==> src/rtl/record_core.sv <==
// Audio capture engine: accepts stereo samples over valid/ready, buffers them in a
// small FIFO and commits one word per SDRAM write request from a chosen start address.
module record_core #(
  parameter int ADDR_W     = 23,
  parameter int DATA_W     = 32,
  parameter int FIFO_DEPTH = 4,
  parameter int MAX_WORDS  = 1048576
) (
  input  logic              i_clk,
  input  logic              i_rst,
  input  logic              record_start,
  input  logic [ADDR_W-1:0] record_select,
  input  logic              record_pause,
  input  logic              record_stop,
  output logic              record_done,
  output logic [ADDR_W-1:0] record_length,
  output logic              record_write,
  output logic [ADDR_W-1:0] record_addr,
  output logic [DATA_W-1:0] record_writedata,
  input  logic              record_sdram_finished,
  input  logic              record_audio_valid,
  input  logic [DATA_W-1:0] record_audio_data,
  output logic              record_audio_ready
);

  localparam int PTR_W = (FIFO_DEPTH > 1) ? $clog2(FIFO_DEPTH) : 1;
  localparam int CNT_W = $clog2(FIFO_DEPTH + 1);
  localparam int ACC_W = $clog2(MAX_WORDS + 1);

  typedef enum logic [2:0] {
    S_IDLE, S_RECORD, S_PAUSE, S_FLUSH, S_DONE
  } state_t;

  state_t            state_q;
  logic [DATA_W-1:0] mem_q [FIFO_DEPTH];
  logic [PTR_W-1:0]  wr_ptr_q, rd_ptr_q;
  logic [CNT_W-1:0]  count_q;
  logic [ACC_W-1:0]  accepted_q, accepted_d;
  logic [ADDR_W-1:0] addr_q, length_q;
  logic [DATA_W-1:0] wdata_q;
  logic              write_q, gap_q, done_q;
  logic              fifo_full, fifo_empty, draining, push, pop;

  assign fifo_full  = (count_q == CNT_W'(FIFO_DEPTH));
  assign fifo_empty = (count_q == '0);
  assign draining   = (state_q == S_RECORD) || (state_q == S_PAUSE) || (state_q == S_FLUSH);

  // Ready comes from state only, so there is no path from record_audio_valid.
  assign record_audio_ready = (state_q == S_RECORD) && !fifo_full &&
                              (accepted_q < ACC_W'(MAX_WORDS));
  assign push       = record_audio_valid && record_audio_ready;
  assign pop        = write_q && record_sdram_finished;
  assign accepted_d = accepted_q + ACC_W'(push);

  assign record_done      = done_q;
  assign record_length    = length_q;
  assign record_write     = write_q;
  assign record_addr      = addr_q;
  assign record_writedata = wdata_q;

  // Sample storage carries no reset; occupancy is tracked by count_q.
  always_ff @(posedge i_clk) begin
    if (push) mem_q[wr_ptr_q] <= record_audio_data;
  end

  always_ff @(posedge i_clk) begin
    if (i_rst) begin
      state_q    <= S_IDLE;
      wr_ptr_q   <= '0;
      rd_ptr_q   <= '0;
      count_q    <= '0;
      accepted_q <= '0;
      addr_q     <= '0;
      length_q   <= '0;
      wdata_q    <= '0;
      write_q    <= 1'b0;
      gap_q      <= 1'b0;
      done_q     <= 1'b0;
    end else begin
      done_q <= 1'b0;
      gap_q  <= 1'b0;

      if (push) begin
        wr_ptr_q   <= wr_ptr_q + PTR_W'(1);
        accepted_q <= accepted_d;
      end

      case ({push, pop})
        2'b10:   count_q <= count_q + CNT_W'(1);
        2'b01:   count_q <= count_q - CNT_W'(1);
        default: count_q <= count_q;
      endcase

      // One request in flight; a finished forces a one-cycle idle gap before the next.
      if (pop) begin
        rd_ptr_q <= rd_ptr_q + PTR_W'(1);
        addr_q   <= addr_q + ADDR_W'(1);
        length_q <= length_q + ADDR_W'(1);
        write_q  <= 1'b0;
        gap_q    <= 1'b1;
      end else if (draining && !write_q && !gap_q && !fifo_empty) begin
        write_q <= 1'b1;
        wdata_q <= mem_q[rd_ptr_q];
      end

      case (state_q)
        S_IDLE: begin
          if (record_start) begin
            state_q    <= S_RECORD;
            addr_q     <= record_select;
            length_q   <= '0;
            accepted_q <= '0;
            wr_ptr_q   <= '0;
            rd_ptr_q   <= '0;
            count_q    <= '0;
          end
        end
        S_RECORD: begin
          if (record_stop || accepted_d == ACC_W'(MAX_WORDS)) state_q <= S_FLUSH;
          else if (record_pause)                               state_q <= S_PAUSE;
        end
        S_PAUSE: begin
          if (record_stop || accepted_d == ACC_W'(MAX_WORDS)) state_q <= S_FLUSH;
          else if (!record_pause)                              state_q <= S_RECORD;
        end
        S_FLUSH: begin
          if (fifo_empty && !write_q) begin
            state_q <= S_DONE;
            done_q  <= 1'b1;
          end
        end
        S_DONE:  state_q <= S_IDLE;
        default: state_q <= S_IDLE;
      endcase
    end
  end

endmodule

==> config.mk <==
export PLATFORM = ihp-sg13g2
export DESIGN_NAME = record_core
export DESIGN_NICKNAME = d
export VERILOG_FILES = /design/src/rtl/record_core.sv
export SDC_FILE = /design/constraint.sdc
export NUM_CORES = 1
export LEC_CHECK = 0
export ABC_AREA = 1
export ABC_CLOCK_PERIOD_IN_PS = 2490
export CORE_AREA = 20 20 220 243
export CTS_BUF_LIST = sg13g2_buf_8
export DETAILED_ROUTE_END_ITERATION = 6
export DIE_AREA = 0 0 240 263
export DONT_BUFFER_PORTS = 1
export GPL_TIMING_DRIVEN = 0
export PLACE_DENSITY = 0.68
export SLEW_MARGIN = 10
export SYNTH_ARGS = -nofsm -noshare
export SYNTH_HDL_FRONTEND = slang
export SYNTH_SLANG_ARGS = --single-unit
==> constraint.sdc <==
create_clock -name i_clk -period 2.49 [get_ports i_clk]
set_input_delay 0.1245 -clock i_clk [delete_from_list [all_inputs] [get_ports i_clk]]
set_output_delay 0.1245 -clock i_clk [all_outputs]
set_load 0.01 [all_outputs]
==> metrics.cfg, run 1 <==
[run_status]
outcome = finished with violations
violations = setup timing

[pwr]
pwr_density_cell_nw_per_um2 = 403
ir_drop_uv = 6180
cellLeakagePower_nw = 1250

[floorplan]
rows = 58
die_x_um = 240
die_y_um = 263
start_util = 0.466
dieArea_um2 = 63100
core_um2 = 43800
io_pins = 143
nWellTaps = 0

[layout]
areaGrowthSynthToFinish_pct = 26.3
fill_cells = 2372
instances_no_fill = 1833
drive_above_1_share = 0.0955
n_antenna_cell = 0
fin_nets = 1895

[logic_synthesis]
synth.avg_cell_area_um2 = 16.0
synthesis.area_um2 = 20400
synth_mux_area_frac = 0.000890
synth.lib_cells_used.distinct = 30
yosys.area_share.simple = 0.150
ys_top_cells_by_area = dfrbpq_1 58%, o21ai_1 13%, nand2_1 6.5%
seq_area_frac_synth = 0.577
synth_warnings = 1
synthXorXnorAreaFrac = 0.0271
ys_ff_latch = 240
synth_comb_area_leader = compound AO/OA/AOI/OAI gates
syn_inst = 1271
synth_compound_area_frac = 0.169
ys.flop_type = dfrbpq_1
synth_top_cell_area_share = 0.577
synth_top_area_cell = dfrbpq_1

[clocking]
clk_latency_ns = 0.28
clock_sinks = 240
clockBufferDepth = 3
cts_buffers = 39
ctsHtreeMaxLevel = 3
cts-root-buf = buf_8
cts_tree = built
path_clk_slew_ns = 0.03

[timing]
skew_ns = 0.0103
max_freq_mhz = 346
setup_violations = 16
worst_pin_slew_ns = 0.264
drv_fanout = 0
worst_slack_ns = -0.402
hold_viol_final = 0
fin_worst_hold_slack_ns = 0.0205
period_share = 1.16
min_period_ns = 2.89
rsz0062_at_grt = yes
finalMaxSlewViolations = 0
slew-limit-headroom = 0.895

[routing]
routedWlPerCell_um = 25.3
vias = 9953
first_pass_iters = 4
dr.first_iter.drc_count = 537
viasPerCell = 5.43
route.detailed.drc = 0
routed_wl_mm = 46.4
ant_nets = 0

[critical_path]
cp.arrival_ns = 3.05
crit_type = flip-flop to flip-flop
cp.required_ns = 2.64
critical_path.max_stage_delay_ns = 0.23
crit_slowest_cell = dfrbpq_2
cp_max_fo = 3
cp-start-kind = flip-flop
cpMostUsedCell = buf_1
end_kind = flip-flop

[placed_design]
hpwl_mm = 32.9
dp_cells = 1582
gp_congestion = 0.528
port_buffers = 0

[global_routing]
antenna_found_initial = 0
grt_max_degree = 9
gr-usage-all-layers = 0.0933
grt_pass1_vias = 9989
grt-ovfl-total = 0
grt_pass1_wl_mm = 69.0

[min_path]
hp-class = primary input to flip-flop

[job]
maxCapViolCount = 0

==> per-layer routing <==
metal | vias up | routed length, um | global-route usage
Metal1 | 5201 | - | -
Metal2 | 4512 | 25500 | 0.245
Metal3 | 240 | 19200 | 0.139
Metal4 | 0 | 1750 | 0.000691
Metal5 | - | 0 | 0
==> flip-flops by register name, summed over array words and instances, names as in the netlist, 2 cells and up <==
register,flops
count_q,3
rd_ptr_q,2
accepted_q,21
wr_ptr_q,2
record_length,23
state_q,3
mem_q,128
record_writedata,32
record_addr,23
==> stage by stage <==
stage	util	power (mW)	instance area, um2	worst slack (ns)	TNS, ns
after floorplan	-	7.64	22100	0.0138	0
after global placement	0.505	8.00	22100	-0.349	-2.04
after detailed placement	0.517	8.13	22600	-0.567	-4.28
after CTS	0.576	10.3	25200	-0.165	-0.620
after global routing	0.588	10.8	25700	-0.579	-6.21
final	0.588	10.4	25700	-0.402	-2.38
==> worst max-delay path: cells and delay by family (launching register included) <==
family	cells	cell delay, ns
AOI/OAI and AO/OA	1	0.07
xor gates and xnor gates	1	0.12
buffers and inverters	24	1.68
DFF	1	0.23
and+or+nand+nor	8	0.66
==> kinds of logic (layout without fill, tap and decap cells) <==
kind of cell	count (synthesis)	count (layout)
and+or+nand+nor	380	380
AOI/OAI and AO/OA	379	379
DFF	240	240
buffers and inverters	232	555
xor gates and xnor gates	38	38
other	1	240
muxes	1	1
==> final timing paths <==
path	depth (start not counted)	slack, ns	start	endpoint
worst min-delay path	2	0.02	record_select[1]	record_addr[1]
worst min register to register	2	0.29	mem_q[2][24]	mem_q[2][24]
worst max-delay path	34	-0.40	record_write	record_addr[8]
worst max register to register	34	-0.40	record_write	record_addr[8]
==> area by class of cell <==
cell class,count,area (um2),area share
tie,240,1740,0.0677
sequential,240,11800,0.457
multi-input combinational,798,7200,0.280
inverter,157,922,0.0358
buffer,74,631,0.0245
clock buffer,41,967,0.0376
timing repair buffer,283,2510,0.0975
==> cell usage after synthesis, types with 5 or more instances <==
master / n
buf_8: 5
and2_1: 9
nor2_1: 95
nand3_1: 18
nor3_1: 25
nor2_2: 8
dfrbpq_1: 240
nand2_1: 183
a21oi_1: 94
buf_1: 66
inv_1: 150
nand4_1: 5
o21ai_1: 283
xnor2_1: 31
nand2b_1: 5
nor2b_2: 5
nand2_2: 14
nor2b_1: 5
xor2_1: 7
==> cell usage in the layout, fill, tap and decap left out, types with 2 or more instances in the layout <==
cell             n
tiehi          240
nor3_1          21
xnor2_1         31
nand3_1         18
inv_4            2
buf_2           24
dfrbpq_1       235
nor2_1          83
nand2b_1         5
nor2b_1          4
nand4_1          5
and2_2           2
a21oi_1         93
a21oi_2          2
dlygate4sd3_1   28
buf_1          287
nor3_2           8
inv_8            2
and2_1           7
nand2_2         28
inv_2           17
dfrbpq_2         5
o21ai_1        283
inv_1          136
nand2_1        169
buf_4            7
nor2b_2          6
buf_8           51
xor2_1           7
and3_1           3
nor2_2          20
==> power breakdown <==
group | total, mW | internal [mW] | switching, mW
Clock | 2.19 | 1.21 | 0.974
Sequential | 6.70 | 6.32 | 0.375
Combinational | 1.48 | 0.577 | 0.906
Total | 10.4 | 8.12 | 2.25
==> what timing repair did <==
item | CTS | global route
pin swaps | 24 | 39
hold buffers | 26 | 2
endpoints found under the hold margin | 32 | 2
gates resized for setup | 34 | 63
endpoints found under the setup margin | 18 | 27
setup buffers | 162 | 85
Note: power is estimated with default switching activity, not from simulation.
==> inputs of run 2 (changes only) <==
--- a/config.mk
+++ b/config.mk
@@ -6,14 +6,14 @@
 export NUM_CORES = 1
 export LEC_CHECK = 0
 export ABC_AREA = 1
-export ABC_CLOCK_PERIOD_IN_PS = 2490
-export CORE_AREA = 20 20 220 243
+export ABC_CLOCK_PERIOD_IN_PS = 3000
+export CORE_AREA = 30 30 230 253
 export CTS_BUF_LIST = sg13g2_buf_8
 export DETAILED_ROUTE_END_ITERATION = 6
-export DIE_AREA = 0 0 240 263
+export DIE_AREA = 0 0 260 283
 export DONT_BUFFER_PORTS = 1
 export GPL_TIMING_DRIVEN = 0
-export PLACE_DENSITY = 0.68
+export PLACE_DENSITY = 0.65
 export SLEW_MARGIN = 10
 export SYNTH_ARGS = -nofsm -noshare
 export SYNTH_HDL_FRONTEND = slang
==> constraint.sdc (replaced) <==
create_clock -name i_clk -period 3 [get_ports i_clk]
set_input_delay 0.15 -clock i_clk [delete_from_list [all_inputs] [get_ports i_clk]]
set_output_delay 0.15 -clock i_clk [all_outputs]
set_load 0.01 [all_outputs]
==> run 2 against run 1 <==
  * The run now ends clean
  * Critical path depth decreased by 11
  * First-iteration DRC count fell by 32%
  * Register-to-register slack better by 0.67 ns
  * Hold slack hardly changed
  * Total power fell by 18%
  * Non-clock buffer count fell by 190
  * Cell area is 7.3% lower
  * Sequential share of layout area rose by 3.6 points
  * Die area up 17%
  * Critical path type unchanged
  * Largest power group unchanged
==> metrics.cfg, run 2 (synthesis results as in run 1) <==
[routing]
first_pass_iters = 5  ; +1
routed_wl_mm = 43.6  ; -6.0%
ant_nets = 0  ; unchanged
metal3WireLength_mm = 19.5  ; +1.8%
metal2_length_mm = 23.3  ; -8.4%
routedWlPerCell_um = 26.5  ; +4.8%
vias = 9099  ; -8.6%
dr_wl_metal4_um = 750  ; -57%
route.detailed.drc = 0  ; unchanged
viasPerCell = 5.54  ; +2.0%
dr.first_iter.drc_count = 366  ; -32%

[timing]
worst_pin_slew_ns = 0.265  ; +0.00125 ns
min_period_ns = 2.73  ; -0.161 ns
period_share = 0.910  ; -0.251
worst_slack_ns = 0.269  ; +0.671 ns
slew-limit-headroom = 0.894  ; about the same
setup_violations = 0  ; -16
tns_ns = 0  ; +2.38 ns
hold_viol_final = 0  ; unchanged
skew_ns = 0.0121  ; +0.00181 ns
max_freq_mhz = 366  ; +5.9%
finalMaxSlewViolations = 0  ; unchanged
drv_fanout = 0  ; unchanged

[layout]
n_antenna_cell = 0  ; unchanged
fin_nets = 1705  ; -10%
drive_above_1_share = 0.0584  ; -0.0370
largest_register = mem_q
layout_common_cells = 283 x o21ai_1, 240 x tiehi, 238 x dfrbpq_1
largest_reg_flops = 128  ; unchanged
layout_commonest_cell = o21ai_1
areaGrowthSynthToFinish_pct = 17.1

[critical_path]
crit_type = flip-flop to flip-flop
end_kind = flip-flop
cp.arrival_ns = 2.89  ; -0.16 ns
cp_max_fo = 8  ; +5
crit_slowest_cell = dfrbpq_2
cp-startpoint = state_q[1]
cp.required_ns = 3.16  ; +0.52 ns
crit_family = simple AND/OR/NAND/NOR gates
cp-start-kind = flip-flop
critical_path.max_stage_delay_ns = 0.21  ; -0.02 ns
path_buf_inv = 4  ; -83%
path_cells = inv_8, nand3_1, buf_4, nor3_2, buf_4, nand4_1, nor3_2, nand4_1, nor3_2, nand4_1, nor3_2, nand3_1, nor2_2, buf_1, nand2_1, nand2_1, a21oi_2, nand2_2, nand3_1, nand2_2, nand2_1, nand2_1, nor2_1
r2r-start = state_q[1]

[min_path]
hp-class = primary input to flip-flop
min-delay-start = record_select[20]

[floorplan]
core_um2 = 43800  ; unchanged
rows = 58  ; unchanged
dieArea_um2 = 73600  ; +17%
start_util = 0.466  ; unchanged
io_pins = 143  ; unchanged
die_x_um = 260  ; +8.3%
nWellTaps = 0  ; unchanged
die_y_um = 283  ; +7.6%

[global_routing]
grt_max_degree = 9  ; unchanged
gr-usage-all-layers = 0.0762  ; -0.0171
metal4_usage = 0.000928  ; +0.000237
grt-ovfl-total = 0  ; unchanged
grtUsagemetal2 = 0.190  ; -0.0546
grt_use_metal3 = 0.121  ; -0.0187
grt.busiest_layer = Metal2
grt_pass1_wl_mm = 65.3  ; -5.5%
antenna_found_initial = 0  ; unchanged
grt_pass1_vias = 9119  ; -8.7%

[clocking]
cts-root-buf = buf_8
clk_latency_ns = 0.28  ; about the same
clock_sinks = 240  ; unchanged
ctsHtreeMaxLevel = 3  ; unchanged
cts_tree = built
path_clk_slew_ns = 0.03  ; about the same
cts_buffers = 39  ; unchanged
clockBufferDepth = 3  ; unchanged

[job]
maxCapViolCount = 0  ; unchanged

[pwr]
ir_drop_uv = 4010  ; -35%
pwr_density_cell_nw_per_um2 = 358  ; -11%
cellLeakagePower_nw = 1340  ; +7.2%

[placed_design]
gp_congestion = 0.553  ; +4.7%
hpwl_mm = 34.2  ; +4.2%
port_buffers = 0  ; unchanged
place_worst_setup_slack_ns = -0.00117  ; +0.565 ns

[run_status]
outcome = completed

==> run 2: power breakdown <==
part / total (mW) / internal (mW) / switching (mW)
registers: 5.56 / 5.25 / 0.316
clock network: 1.82 / 1.01 / 0.814
logic: 1.16 / 0.441 / 0.716
total: 8.55 / 6.70 / 1.85
==> run 2: path summary, 6_finish.rpt <==
check	slack [ns]	depth (start not counted)	end
setup / recovery	0.27	23	state_q[0]
hold / removal	0.02	2	record_addr[20]
setup reg to reg	0.27	23	state_q[0]
hold reg to reg	0.29	2	mem_q[0][26]
==> run 2: cell type report <==
| type | instances | area [um2] |
|---|---|---|
| Buffer | 74 | 631 |
| Clock buffer | 41 | 967 |
| Fill cell | 2479 | 19900 |
| Inverter | 157 | 893 |
| Multi-Input combinational cell | 798 | 7080 |
| Sequential cell | 240 | 11800 |
| Tie cell | 240 | 1740 |
| Timing Repair Buffer | 93 | 793 |
==> run 2: layer usage <==
layer | vias up | part of all wire
Metal5 | - | 0.00011
Metal4 | 2 | 0.017
Metal3 | 125 | 0.45
Metal2 | 4151 | 0.54
Metal1 | 4821 | -
==> run 2: repair_timing <==
action | 4_1_cts | 5_1_grt
pin swaps | 1 | 11
gates resized for setup | 0 | 8
setup endpoints to repair | 2 | 7
hold buffers | 6 | 6
hold endpoints to repair | 8 | 6
gates cloned | 0 | 0
setup buffers | 1 | 8
==> run 2: metrics by stage <==
stage / hold slack (ns) / cells / instance area (um2) / util / power [mW]
finish: 0.0208 / 1643 / 23900 / 0.545 / 8.55
global placement: 0.215 / 1510 / 22100 / 0.505 / 6.66
CTS: 0.0000500 / 1630 / 23700 / 0.542 / 8.57
global route: 0.000165 / 1643 / 23900 / 0.545 / 8.90
floorplan: 0.206 / 1510 / 22100 / - / 6.34
detailed placement: 0.212 / 1582 / 22600 / 0.517 / 6.76
==> inputs of run 3 (changes only) <==
--- a/config.mk
+++ b/config.mk
@@ -7,13 +7,13 @@
 export LEC_CHECK = 0
 export ABC_AREA = 1
 export ABC_CLOCK_PERIOD_IN_PS = 3000
-export CORE_AREA = 30 30 230 253
+export CORE_AREA = 30 30 228 251
 export CTS_BUF_LIST = sg13g2_buf_8
 export DETAILED_ROUTE_END_ITERATION = 6
-export DIE_AREA = 0 0 260 283
+export DIE_AREA = 0 0 258 281
 export DONT_BUFFER_PORTS = 1
 export GPL_TIMING_DRIVEN = 0
-export PLACE_DENSITY = 0.65
+export PLACE_DENSITY = 0.66
 export SLEW_MARGIN = 10
 export SYNTH_ARGS = -nofsm -noshare
 export SYNTH_HDL_FRONTEND = slang
==> run 3 against run 2 <==
  * Register-to-register slack lost 0.03 ns
  * Worst setup slack lost 0.034 ns
  * Sequential power is essentially flat
  * Cell area grew 0.33%
  * Critical endpoint unchanged
  * Final cell count grew 0.24%
  * Critical path depth is the same
==> metrics.cfg, run 3 (synthesis results as in run 1) <==
[layout]
largest_register = mem_q
layout_commonest_cell = o21ai_1
layout_common_cells = 283 x o21ai_1, 240 x tiehi, 238 x dfrbpq_1
final_util = 0.552  ; +0.00714
largest_reg_flops = 128  ; unchanged
n_antenna_cell = 0  ; unchanged
fin_nets = 1709  ; +0.23%
drive_above_1_share = 0.0589  ; +0.000465
areaGrowthSynthToFinish_pct = 17.5

[routing]
first_pass_iters = 4  ; -1
routed_wl_mm = 43.7  ; +0.32%
ant_nets = 0  ; unchanged
route.detailed.drc = 0  ; unchanged
routedWlPerCell_um = 26.6  ; about the same
viasPerCell = 5.55  ; +0.18%
dr.first_iter.drc_count = 447  ; +22%
vias = 9138  ; +0.43%

[pwr]
pwr_density_cell_nw_per_um2 = 357  ; -0.40%
ir_drop_uv = 5020  ; +25%
cellLeakagePower_nw = 1320  ; -1.9%
p_total_mw = 8.54  ; about the same

[min_path]
hp-class = primary input to flip-flop

[clocking]
cts-root-buf = buf_8
clk_latency_ns = 0.28  ; about the same
ctsHtreeMaxLevel = 3  ; unchanged
clock_sinks = 240  ; unchanged
cts_tree = built
cts_buffers = 39  ; unchanged
path_clk_slew_ns = 0.03  ; about the same
clockBufferDepth = 3  ; unchanged

[timing]
finalMaxSlewViolations = 0  ; unchanged
worst_pin_slew_ns = 0.275  ; +0.00983 ns
fin_worst_hold_slack_ns = 0.0274  ; +0.00654 ns
period_share = 0.922  ; +0.0114
max_freq_mhz = 362  ; -1.2%
skew_ns = 0.00815  ; -0.00395 ns
hold_viol_final = 0  ; unchanged
rsz0062_at_grt = yes
drv_fanout = 0  ; unchanged
min_period_ns = 2.77  ; +0.0342 ns
setup_violations = 0  ; unchanged
worst_slack_ns = 0.235  ; -0.0342 ns
slew-limit-headroom = 0.890  ; -0.00392

[global_routing]
grt_max_degree = 9  ; unchanged
gr-usage-all-layers = 0.0780  ; +0.00180
grt_pass1_vias = 9241  ; +1.3%
grt_pass1_wl_mm = 65.4  ; +0.28%
antenna_found_initial = 0  ; unchanged
grt-ovfl-total = 0  ; unchanged

[critical_path]
cp_max_fo = 8  ; unchanged
cp-start-kind = flip-flop
r2r-end = state_q[0]
reg2regPathDepth = 23  ; unchanged
r2r-start = state_q[1]
cp.required_ns = 3.15  ; about the same
crit_path_end = state_q[0]
cp.arrival_ns = 2.92  ; +0.03 ns
regToRegSetupSlack_ns = 0.23  ; -0.03 ns
crit_family = simple AND/OR/NAND/NOR gates
path_buf_inv = 5  ; +1
crit_slowest_cell = dfrbpq_2
end_kind = flip-flop
cp-startpoint = state_q[1]
critical_path.max_stage_delay_ns = 0.22  ; about the same
cp_num_cells = 23  ; unchanged
crit_type = flip-flop to flip-flop
path_cells = inv_8, nand3_1, buf_4, nor3_2, buf_8, buf_4, nand4_1, nor3_2, nand4_1, nor3_2, nand4_1, nor3_2, nand4_1, buf_2, nor2b_1, a21oi_1, nor2_2, nand2_2, nand3_1, nand2_2, nand2_1, nand2_1, nor2_1

[run_status]
outcome = completed

[floorplan]
start_util = 0.470  ; +0.00452
die_y_um = 281  ; -0.71%
die_x_um = 258  ; -0.77%
dieArea_um2 = 72500  ; -1.5%
io_pins = 143  ; unchanged
core_um2 = 43400  ; -0.96%
nWellTaps = 0  ; unchanged
rows = 58  ; unchanged

[placed_design]
hpwl_mm = 34.6  ; +0.99%
gp_congestion = 0.539  ; -2.5%
place_worst_setup_slack_ns = -0.00740  ; -0.00623 ns
port_buffers = 0  ; unchanged

[job]
maxCapViolCount = 0  ; unchanged

[run 3: changes by cell type in the layout (fill, tap and decap cells not counted), sizes merged]
cell,change
dlygate4sd3,+4
[run 3: area by class of cell]
class / instances / area, um2
Timing Repair Buffer: 96 / 851
Fill cell: 2424 / 19400
Tie cell: 240 / 1740
Inverter: 157 / 894
Clock buffer: 41 / 967
Sequential cell: 240 / 11800
Buffer: 75 / 655
Multi-Input combinational cell: 798 / 7080
[run 3: worst register-to-register path: cells and delay by family, from the launching register on]
family	cells	stage delay, ns
AOI/OAI and AO/OA	1	0.10
buffers and inverters	5	0.44
DFF	1	0.22
and+or+nand+nor	17	1.88
[run 3: routing by layer]
layer | vias to the layer above | wire, um | track usage
Metal5 | - | 11 | 0
Metal4 | 2 | 1250 | 0.00204
Metal3 | 172 | 19000 | 0.122
Metal2 | 4144 | 23500 | 0.194
Metal1 | 4820 | - | -
[run 3: timing repair]
item,4_1_cts,5_1_grt
endpoints found under the hold margin,17,1
hold buffers,15,1
setup buffers,1,7
endpoints found under the setup margin,2,8
pin swaps,1,9
gates resized for setup,0,8
[run 3: worst min path at each step]
stage	from	to	slack [ns]	depth (start not counted)
after floorplan	i_rst	gap_q	0.21	1
after global placement	i_rst	gap_q	0.21	1
after detailed placement	i_rst	record_done	0.22	1
after CTS	record_select[17]	record_addr[17]	0.00003	2
after global routing	record_select[12]	record_addr[12]	0.00004	2
final	record_select[19]	record_addr[19]	0.03	2
[run 3: power breakdown]
| part | internal, mW | switching, mW |
|---|---|---|
| sequential | 5.25 | 0.319 |
| clock | 1.01 | 0.794 |
| combinational | 0.450 | 0.719 |
| total | 6.71 | 1.83 |
[run 3: stage by stage]
step | instance area, um2 | cells | setup TNS, ns
floorplan | 22100 | 1510 | 0
global placement | 22100 | 1510 | 0
detailed placement | 22600 | 1582 | -0.00740
CTS | 23900 | 1639 | 0
global route | 23900 | 1647 | -0.0362
finish | 23900 | 1647 | 0
